**config.mk**
```make
export PLATFORM = asap7
export DESIGN_NAME = i2s_master_clkgen
export DESIGN_NICKNAME = d
export VERILOG_FILES = /design/src/rtl/i2s_master_clkgen.sv
export SDC_FILE = /design/constraint.sdc
export NUM_CORES = 1
export LEC_CHECK = 0
export ABC_AREA = 1
export BUFFER_PORTS_ARGS = -buffer_cell BUFx2_ASAP7_75t_R
export CAP_MARGIN = 20
export CELL_PAD_IN_SITES_DETAIL_PLACEMENT = 2
export CELL_PAD_IN_SITES_GLOBAL_PLACEMENT = 2
export CORE_MARGIN = 1.2
export CORE_UTILIZATION = 41
export CORNER = WC
export DETAILED_ROUTE_END_ITERATION = 10
export PLACE_DENSITY = 0.9
export SLEW_MARGIN = 40
export SYNTH_ARGS = -nofsm -noshare
export SYNTH_HDL_FRONTEND = slang
export SYNTH_SLANG_ARGS = --single-unit
```
**constraint.sdc**
```tcl
# times in ps, capacitances in fF
create_clock -name iSysClk -period 1220 [get_ports iSysClk]
set_input_delay 122 -clock iSysClk [delete_from_list [all_inputs] [get_ports iSysClk]]
set_output_delay 122 -clock iSysClk [all_outputs]
set_load 1 [all_outputs]
```
**src/rtl/i2s_master_clkgen.sv**
```systemverilog
// I2S master clock sequencer: derives BCK/LRCK from the system clock
// and starts/stops only on frame boundaries.
module i2s_master_clkgen #(
  parameter int DIV_W  = 8,
  parameter int SLOT_W = 6
) (
  input  logic              iSysClk,
  input  logic              iRst_n,
  input  logic              iEnable,
  input  logic [DIV_W-1:0]  iHalfDiv,
  input  logic [SLOT_W-1:0] iSlotBits,
  output logic              oBCK,
  output logic              oLRCK,
  output logic [SLOT_W-1:0] oBitCnt,
  output logic              oFrameStart,
  output logic              oSlotDone,
  output logic              oSlotChan,
  output logic              oBusy
);

  typedef enum logic [1:0] {
    IDLE,
    RUN,
    STOPPING
  } state_t;

  state_t            state, state_n;
  logic [DIV_W-1:0]  div, div_n;
  logic [DIV_W-1:0]  hsh, hsh_n;
  logic [SLOT_W-1:0] ssh, ssh_n;
  logic [SLOT_W-1:0] bitc, bitc_n;
  logic              bck, bck_n;
  logic              lrck, lrck_n;
  logic              fs, fs_n;
  logic              sd, sd_n;
  logic              chan, chan_n;
  logic              busy, busy_n;
  logic [DIV_W-1:0]  h_in;
  logic [SLOT_W-1:0] s_in;

  always_comb begin
    h_in = (iHalfDiv == '0) ? DIV_W'(1) : iHalfDiv;
    if (iSlotBits < SLOT_W'(8))
      s_in = SLOT_W'(8);
    else if (iSlotBits > SLOT_W'(32))
      s_in = SLOT_W'(32);
    else
      s_in = iSlotBits;
  end

  always_ff @(posedge iSysClk) begin
    if (!iRst_n) begin
      state <= IDLE;
      div   <= '0;
      hsh   <= '0;
      ssh   <= '0;
      bitc  <= '0;
      bck   <= 1'b0;
      lrck  <= 1'b1;
      fs    <= 1'b0;
      sd    <= 1'b0;
      chan  <= 1'b0;
      busy  <= 1'b0;
    end else begin
      state <= state_n;
      div   <= div_n;
      hsh   <= hsh_n;
      ssh   <= ssh_n;
      bitc  <= bitc_n;
      bck   <= bck_n;
      lrck  <= lrck_n;
      fs    <= fs_n;
      sd    <= sd_n;
      chan  <= chan_n;
      busy  <= busy_n;
    end
  end

  always_comb begin
    state_n = state;
    div_n   = div;
    hsh_n   = hsh;
    ssh_n   = ssh;
    bitc_n  = bitc;
    bck_n   = bck;
    lrck_n  = lrck;
    fs_n    = 1'b0;
    sd_n    = 1'b0;
    chan_n  = chan;
    busy_n  = busy;
    unique case (state)
      IDLE: begin
        bck_n  = 1'b0;
        lrck_n = 1'b1;
        bitc_n = '0;
        div_n  = '0;
        busy_n = 1'b0;
        if (iEnable) begin
          hsh_n   = h_in;
          ssh_n   = s_in;
          lrck_n  = 1'b0;
          fs_n    = 1'b1;
          busy_n  = 1'b1;
          state_n = RUN;
        end
      end
      RUN, STOPPING: begin
        busy_n  = 1'b1;
        state_n = iEnable ? RUN : STOPPING;
        if (div == hsh - DIV_W'(1)) begin
          div_n = '0;
          bck_n = ~bck;
          // Slot bookkeeping happens only on the BCK falling edge
          if (bck) begin
            if (bitc == ssh - SLOT_W'(1)) begin
              bitc_n = '0;
              sd_n   = 1'b1;
              chan_n = lrck;
              lrck_n = ~lrck;
              if (lrck) begin
                if (state == STOPPING && !iEnable) begin
                  state_n = IDLE;
                  lrck_n  = 1'b1;
                  bck_n   = 1'b0;
                  busy_n  = 1'b0;
                end else begin
                  fs_n  = 1'b1;
                  hsh_n = h_in;
                  ssh_n = s_in;
                end
              end
            end else begin
              bitc_n = bitc + SLOT_W'(1);
            end
          end
        end else begin
          div_n = div + DIV_W'(1);
        end
      end
      default: state_n = IDLE;
    endcase
  end

  assign oBCK        = bck;
  assign oLRCK       = lrck;
  assign oBitCnt     = bitc;
  assign oFrameStart = fs;
  assign oSlotDone   = sd;
  assign oSlotChan   = chan;
  assign oBusy       = busy;

endmodule
```
==> results of run 1 <==
-- final cells by class --
type,instances,area (sq um)
clock buffer,5,0.3645
fill,618,49.75
inverter,57,2.683
multi-input combinational,223,24.39
sequential,36,10.50
tap,70,2.041
timing repair buffer,29,2.129
-- where the power goes --
| part | switching [mW] | total (mW) | leakage [nW] | internal (mW) |
|---|---|---|---|---|
| clock network | 0.00832 | 0.0116 | 4.71 | 0.00331 |
| registers | 0.00158 | 0.0304 | 96.6 | 0.0288 |
| logic | 0.0116 | 0.0191 | 364 | 0.00714 |
| total | 0.0215 | 0.0611 | 466 | 0.0392 |
-- cells in the mapped netlist (6+ instances only) --
library cell	count	share of area, %
NOR2x1_ASAP7_75t_R	38	8.5
OR3x1_ASAP7_75t_R	13	2.9
NAND3x1_ASAP7_75t_R	9	3.7
AND3x1_ASAP7_75t_R	8	1.8
NOR2x2_ASAP7_75t_R	7	2.6
INVx1_ASAP7_75t_R	50	5.6
AND2x2_ASAP7_75t_R	12	2.7
NAND2x1_ASAP7_75t_R	31	6.9
AOI21x1_ASAP7_75t_R	24	7.2
OAI21x1_ASAP7_75t_R	31	9.3
DFFHQNx1_ASAP7_75t_R	36	27
AO21x1_ASAP7_75t_R	8	1.8
XOR2x2_ASAP7_75t_R	9	3.7
NAND2x2_ASAP7_75t_R	6	2.2
-- sequential cells by signal, summed over array words and instances, names as in the netlist --
signal / flops
div: 8
hsh: 8
oBCK: 1
oBitCnt: 6
oBusy: 1
oFrameStart: 1
oLRCK: 1
oSlotChan: 1
oSlotDone: 1
ssh: 6
state: 2
-- per-layer routing --
metal | part of all wire [%] | GRT usage, %
M2 | 40 | 12.89
M3 | 54 | 14.12
M4 | 3.9 | 1.445
M5 | 2.6 | 1.599
M6 | 0 | 0
M7 | 0 | 0
-- cell families (layout without fill, tap and decap cells) --
family	after synthesis	after routing	synth area share (%)
buffers and inverters	69	91	10.71
XOR/XNOR	13	13	5.336
AND/OR/NAND/NOR	140	140	36.57
AO/OA/AOI/OAI	70	70	20.52
flip-flops	36	36	26.87
-- through the flow --
stage | area, sq um | power, mW
6_report | 42.11 | 0.06113
5_1_grt | 42.11 | 0.06366
4_1_cts | 42.11 | 0.06182
3_5_place_dp | 41.74 | 0.05090
3_3_place_gp | 41.71 | 0.05040
2_1_floorplan | 39.07 | 0.04898
-- path summary, 6_finish.rpt --
kind / to
max: hsh[0]$_SDFFE_PN0P_
min: hsh[7]$_SDFFE_PN0P_
max reg2reg: hsh[0]$_SDFFE_PN0P_
min reg2reg: oSlotChan$_SDFFE_PN0P_
-- worst max-delay path, cell delays in order (launching register included) --
cell and delay (ps):
DFFHQNx1_ASAP7_75t_R 133, NAND2x2_ASAP7_75t_R 48, NOR2x2_ASAP7_75t_R 37, OAI21x1_ASAP7_75t_R 18, INVx1_ASAP7_75t_R 18, NOR2x1_ASAP7_75t_R 18, NOR2x1_ASAP7_75t_R 26, NAND3x1_ASAP7_75t_R 31
NOR2x1_ASAP7_75t_R 32, NAND2x1_ASAP7_75t_R 27, OAI21x1_ASAP7_75t_R 17, BUFx2_ASAP7_75t_R 79, AND2x2_ASAP7_75t_R 59, NOR2x2_ASAP7_75t_R 16
==> flow_summary.rst, run 1 <==
.. list-table::
   :header-rows: 1

   * - Metric
     - Value
   * - Via count
     - 2479
   * - Synthesized area per cell
     - 0.1191 sq um
   * - Ratio of routed vias to standard cells
     - 5.902
   * - CTS tree
     - built
   * - Netlist area before placement
     - 39.07 sq um
   * - Min-Delay Path Depth
     - 3
   * - Startpoint type of the worst setup path
     - flip-flop
   * - Tcrit/Tclk final
     - between 40% and 50%
   * - Non-filler cells in the finished layout
     - 420
   * - Count of maximum capacitance violations
     - 0
   * - Wl on M2
     - approximately 290 um
   * - Routed wire length on M4
     - around 28 um
   * - Total Routed Length
     - 725 um
   * - Number of primary I/O pins
     - 29
   * - Most common cell after layout, fill and taps aside
     - INVx1_ASAP7_75t_R
   * - CTS-repair resized insts
     - 0
   * - Clock buffers created by TritonCTS
     - 5
   * - CTS Hold Buffers Added
     - 0
   * - Setup skew after layout
     - ~8 ps
   * - Power density normalized to cell area
     - 1452 nW/um^2
   * - P&R area growth vs syn
     - 7.762%
   * - Start point of the critical path
     - ssh[1]$_SDFFE_PN0P_
   * - Unrepaired setup endpoints after global routing
     - no
   * - Post-Syn Nets
     - roughly 350
   * - Clock latency of the later-clocked register in the worst-skew pair
     - 77 ps
   * - Maximum number of pins on one net before global-route repair
     - 27
   * - Fraction of the yosys area taken by sequential cells
     - 26.87%
   * - Predominant post-synthesis flop cell
     - DFFHQNx1_ASAP7_75t_R
   * - Max-slew violations
     - 0
   * - Ant. Diodes
     - 0
   * - Clock root buffer
     - BUFx2_ASAP7_75t_R
   * - Actual transition at the worst max-transition pin
     - ~160 ps
   * - Wire length of the first global-routing pass
     - 1.227 mm
   * - Number of endpoints with negative hold slack in the final report
     - 0
   * - Via count of the first global-routing pass
     - 2696
   * - Dpl ws
     - roughly 640 ps
   * - Count of state elements after synthesis
     - 36
   * - Origin of the worst min-delay path
     - iHalfDiv[7]
   * - Final setup fails
     - 0
   * - Number of rows created at floorplan
     - 35
   * - M3 wirelength from detailed routing
     - 390 um
   * - Kind of critical path
     - flip-flop to flip-flop
   * - Distinct cell type count after synthesis
     - 33
   * - Post-synthesis cell count
     - about 330
   * - Routability congestion estimate from global placement
     - 0.5443
   * - Summed negative setup slack over all endpoints
     - 0 ps
   * - DR DRC count
     - 0
   * - Period minus WS final
     - 590.0 ps
   * - Number of warnings issued by yosys
     - 1
   * - Horizontal extent of the die
     - 12.16 um
   * - Post-DR wirelength/cell
     - about 1.7 um
   * - Headroom to the max-slew limit
     - 49.68%
   * - Launching point of the worst reg2reg path
     - ssh[1]$_SDFFE_PN0P_
   * - DRC marker count from the first detailed-route iteration
     - 43
   * - CP Max Fanout
     - 21
   * - Kind of end point of the critical path
     - flip-flop
   * - Final core utilization
     - between 40% and 50%
   * - Leakage component of the power
     - 465.7 nW
   * - Signal arrival time at the worst endpoint
     - 644 ps
   * - Post-CTS setup buffers
     - 0
   * - Maximum vdd drop
     - 0.0003508 V
   * - Maximum clock frequency
     - 1.695 GHz
   * - Combined global-route utilization of all metal layers
     - under 10%
   * - Initial cell density of the core
     - 42.54%
   * - Data required time at the worst endpoint
     - 1274 ps
   * - # H-tree levels
     - 2
   * - Final net count
     - between 300 and 400
   * - Die extent in y
     - between 10 and 15 um
   * - Total overflow reported by the global router
     - 0
   * - Path class of the lowest-slack min-delay path
     - input port to flip-flop
   * - Register clock-pin slew on the reported worst setup and hold paths
     - 51 ps
   * - TritonCTS Sinks
     - 36
   * - Worst reg2reg setup slack
     - 630 ps
   * - Remaining number of nets flagged by the antenna check after routing
     - 0
   * - Highest-count cells in the layout ignoring fill and taps
     - INVx1_ASAP7_75t_R (49), NOR2x1_ASAP7_75t_R (38), DFFHQNx1_ASAP7_75t_R (36)
   * - Tightest hold margin
     - between 70 and 80 ps
   * - Maximum buffer depth of the clock tree
     - 2
   * - Run status
     - completed
   * - Ratio of cells with drive above 1 in the final layout
     - 26.00%
   * - Total iterations of the first detailed-routing run
     - 3
   * - Cell count after placement
     - between 400 and 500
   * - IO Port Bufs
     - 28
   * - Area enclosed by the die boundary
     - 147.9 sq um
   * - Core box area
     - 91.85 sq um
   * - Smallest setup slack after layout
     - 630.0 ps
   * - HPWL reported at the end of detailed placement
     - roughly 600 um
   * - FFs w/ async S/R, synth
     - 0%
   * - Cell depth of the worst flop-to-flop path
     - 13
Note: power is estimated with default switching activity, not from simulation.
==> run 2: changes to the inputs <==
Settings changed: CORE_UTILIZATION 41 to 38, PLACE_DENSITY 0.9 to 0.85.
Clock period 1220 ps to 560 ps, I/O delays scaled along.
==> run 2 against run 1 <==
Combinational power rose by 130%. Register-to-register slack worse by 600 ps. Worst setup slack worse by 600 ps. Non-clock buffer count rose by 14. Core utilization fell by 2.5 points. Cell area rose by 3.9%. Clock-buffer cell count increased by 2. Sequential share of layout area fell by 0.87 points. Sequential cell count did not move. Sequential power increased by 120%.
==> flow_summary.rst, run 2 (synthesis gave the netlist of run 1 again) <==
.. list-table::
   :header-rows: 1

   * - Metric
     - Value
   * - Run status
     - completed (unchanged)
   * - Number of primary I/O pins
     - 29 (unchanged)
   * - Final setup fails
     - 0 (unchanged)
   * - DR DRC count
     - 0 (unchanged)
   * - Non-filler cells in the finished layout
     - 441 (was 420)
   * - Routed wire length on M4
     - 29 um (was 28 um)
   * - Maximum vdd drop
     - 0.0009459 V (was 0.0003508 V)
   * - Data required time at the worst endpoint
     - 619 ps (was 1274 ps)
   * - Initial cell density of the core
     - 38.73% (was 42.54%)
   * - P&R area growth vs syn
     - 11.98% (was 7.762%)
   * - Post-DR wirelength/cell
     - 1.782 um (was 1.726 um)
   * - Total area of multi-input combinational cells
     - 24.54 sq um (was 24.39 sq um)
   * - Routability congestion estimate from global placement
     - 0.5245 (was 0.5443)
   * - Ratio of cells with drive above 1 in the final layout
     - 29.70% (was 26.00%)
   * - Origin of the worst min-delay path
     - iSlotBits[4] (was iHalfDiv[7])
   * - Final core utilization
     - 43.37% (was 45.84%)
   * - Setup skew after layout
     - 6.506 ps (was 8.119 ps)
   * - Summed negative setup slack over all endpoints
     - 0 ps (unchanged)
   * - Startpoint type of the worst setup path
     - flip-flop (unchanged)
   * - Maximum clock frequency
     - 1.877 GHz (was 1.695 GHz)
   * - Die extent in y
     - 12.54 um (was 12.16 um)
   * - Ratio of routed vias to standard cells
     - 5.930 (was 5.902)
   * - Leakage component of the power
     - 489.0 nW (was 465.7 nW)
   * - Total Routed Length
     - 786 um (was 725 um)
   * - Headroom to the max-slew limit
     - 52.79% (was 49.68%)
   * - Hold endpoint
     - ssh[4]$_SDFFE_PN0P_ (was hsh[7]$_SDFFE_PN0P_)
   * - CTS tree
     - built (unchanged)
   * - Dpl ws
     - 18.01 ps (was 640.1 ps)
   * - Clock root buffer
     - BUFx2_ASAP7_75t_R (unchanged)
   * - Period minus WS final
     - 532.8 ps (was 590.0 ps)
   * - IO Port Bufs
     - 28 (unchanged)
   * - Unrepaired setup endpoints after global routing
     - no (unchanged)
   * - Smallest setup slack after layout
     - 27.16 ps (was 630.0 ps)
   * - Register clock-pin slew on the reported worst setup and hold paths
     - 54 ps (was 51 ps)
   * - CP Max Fanout
     - 8 (was 21)
   * - Maximum buffer depth of the clock tree
     - 2 (unchanged)
   * - Core box area
     - 100.9 sq um (was 91.85 sq um)
   * - Horizontal extent of the die
     - 12.54 um (was 12.16 um)
   * - Total overflow reported by the global router
     - 0 (unchanged)
   * - Via count of the first global-routing pass
     - 2736 (was 2696)
   * - Endpoint of the worst register-to-register path
     - div[2]$_SDFFE_PN0P_ (was hsh[0]$_SDFFE_PN0P_)
   * - Clock buffers created by TritonCTS
     - 5 (unchanged)
   * - # H-tree levels
     - 2 (unchanged)
   * - Number of endpoints with negative hold slack in the final report
     - 0 (unchanged)
   * - Placement-stage cell area
     - 42.33 sq um (was 41.74 sq um)
   * - Maximum number of pins on one net before global-route repair
     - 26 (was 27)
   * - Cell depth of the worst flop-to-flop path
     - 11 (was 13)
   * - Most common cell after layout, fill and taps aside
     - INVx1_ASAP7_75t_R (unchanged)
   * - M3 wirelength from detailed routing
     - 435 um (was 390 um)
   * - Combined global-route utilization of all metal layers
     - 6.187% (was 6.260%)
   * - Top flop regs
     - div (8), hsh (8) (unchanged)
   * - Number of rows created at floorplan
     - 37 (was 35)
   * - TritonCTS Sinks
     - 36 (unchanged)
   * - Cell count after placement
     - 424 (was 415)
   * - Count of maximum capacitance violations
     - 0 (unchanged)
   * - Highest signal layer in the routed design
     - M5 (unchanged)
   * - Highest-count cells in the layout ignoring fill and taps
     - INVx1_ASAP7_75t_R (50), BUFx2_ASAP7_75t_R (43), NOR2x1_ASAP7_75t_R (38) (was INVx1_ASAP7_75t_R (49), NOR2x1_ASAP7_75t_R (38), DFFHQNx1_ASAP7_75t_R (36))
   * - HPWL reported at the end of detailed placement
     - 625.3 um (was 605.4 um)
   * - Via count
     - 2615 (was 2479)
   * - Final Instance Area
     - 43.75 sq um (was 42.11 sq um)
   * - Max-slew violations
     - 0 (unchanged)
   * - Area occupied by registers
     - 10.53 sq um (was 10.50 sq um)
   * - DRC marker count from the first detailed-route iteration
     - 26 (was 43)
   * - Tcrit/Tclk final
     - 95.15% (was 48.36%)
   * - Sum of internal, switching and leakage power
     - 0.1421 mW (was 0.06113 mW)
   * - Final net count
     - 384 (was 369)
   * - Tightest hold margin
     - 5.050 ps (was 73.97 ps)
   * - Wl on M2
     - 308 um (was 287 um)
   * - Total iterations of the first detailed-routing run
     - 3 (unchanged)
   * - Power density normalized to cell area
     - 3249 nW/um^2 (was 1452 nW/um^2)
   * - Launching point of the worst reg2reg path
     - hsh[1]$_SDFFE_PN0P_ (was ssh[1]$_SDFFE_PN0P_)
   * - Clock latency of the later-clocked register in the worst-skew pair
     - 80 ps (was 77 ps)
   * - Kind of end point of the critical path
     - flip-flop (unchanged)
   * - Area enclosed by the die boundary
     - 157.3 sq um (was 147.9 sq um)
   * - Number of filler instances in the final layout
     - 686 (was 618)
   * - Kind of critical path
     - flip-flop to flip-flop (unchanged)
   * - Ant. Diodes
     - 0 (unchanged)
   * - Min-Delay Path Depth
     - 3 (unchanged)
   * - Signal arrival time at the worst endpoint
     - 591 ps (was 644 ps)
   * - Worst reg2reg setup slack
     - 27 ps (was 630 ps)
   * - Wire length of the first global-routing pass
     - 1.298 mm (was 1.227 mm)
   * - Actual transition at the worst max-transition pin
     - 151.1 ps (was 161.0 ps)
   * - Remaining number of nets flagged by the antenna check after routing
     - 0 (unchanged)
   * - Path class of the lowest-slack min-delay path
     - input port to flip-flop (unchanged)
## run 2: cell count changes in the layout (fill, tap and decap cells not counted), moves of 2 or more
cell	previous run	this run
BUFx2_ASAP7_75t_R	33	43
BUFx3_ASAP7_75t_R	1	4
BUFx4f_ASAP7_75t_R	0	2
DFFHQNx1_ASAP7_75t_R	36	34
DFFHQNx2_ASAP7_75t_R	0	2
## run 2: area by class of cell
class	count	area share, %
clock buffers	7	1.366
inverters	57	6.098
multi-input cells	224	56.08
flip-flops and latches	36	24.06
well taps	74	4.932
repair buffers	43	7.464
## run 2: critical path: stages (launching register included)
cell                  delay [ps]
DFFHQNx1_ASAP7_75t_R         109
NAND3x2_ASAP7_75t_R           62
INVx5_ASAP7_75t_R             27
AND2x4_ASAP7_75t_R            38
NAND2x2_ASAP7_75t_R           17
OAI21x1_ASAP7_75t_R           25
NAND2x1_ASAP7_75t_R           34
NOR2x2_ASAP7_75t_R            24
AOI21x1_ASAP7_75t_R           43
INVx4_ASAP7_75t_R             34
NAND2x2_ASAP7_75t_R           40
AND4x1_ASAP7_75t_R            54
## run 2: metal layers
layer  GRT usage (%)  vias to the layer above
M1                 -                     1110
M2             12.58                     1429
M3             14.25                       56
M4             1.407                       20
M5             1.322                        0
M6                 0                        0
M7                 0                        -
## run 2: power breakdown
group          switching, mW  internal, mW
combinational         0.0260        0.0168
clock                 0.0207        0.0122
sequential           0.00330        0.0627
total                 0.0499        0.0917
## run 2: worst max-delay path by stage
| stage | start | to | slack [ps] | cells after the start |
|---|---|---|---|---|
| 5_1_grt | hsh[1]$_SDFFE_PN0P_ | div[2]$_SDFFE_PN0P_ | 3 | 11 |
| 4_1_cts | hsh[1]$_SDFFE_PN0P_ | oLRCK$_SDFFE_PN1P_ | 9 | 12 |
| 6_report | hsh[1]$_SDFFE_PN0P_ | div[2]$_SDFFE_PN0P_ | 27 | 11 |
| 2_1_floorplan | hsh[1]$_SDFFE_PN0P_ | oLRCK$_SDFFE_PN1P_ | 61 | 13 |
| 3_3_place_gp | hsh[1]$_SDFFE_PN0P_ | oLRCK$_SDFFE_PN1P_ | 25 | 12 |
| 3_5_place_dp | hsh[1]$_SDFFE_PN0P_ | oLRCK$_SDFFE_PN1P_ | 18 | 12 |
## run 2: what timing repair did
| action | CTS | global route |
|---|---|---|
| setup buffers | 0 | 1 |
| endpoints found under the hold margin | 5 | 3 |
| setup endpoints to repair | 0 | 9 |
| resized for setup | 0 | 3 |
| hold buffers | 5 | 3 |
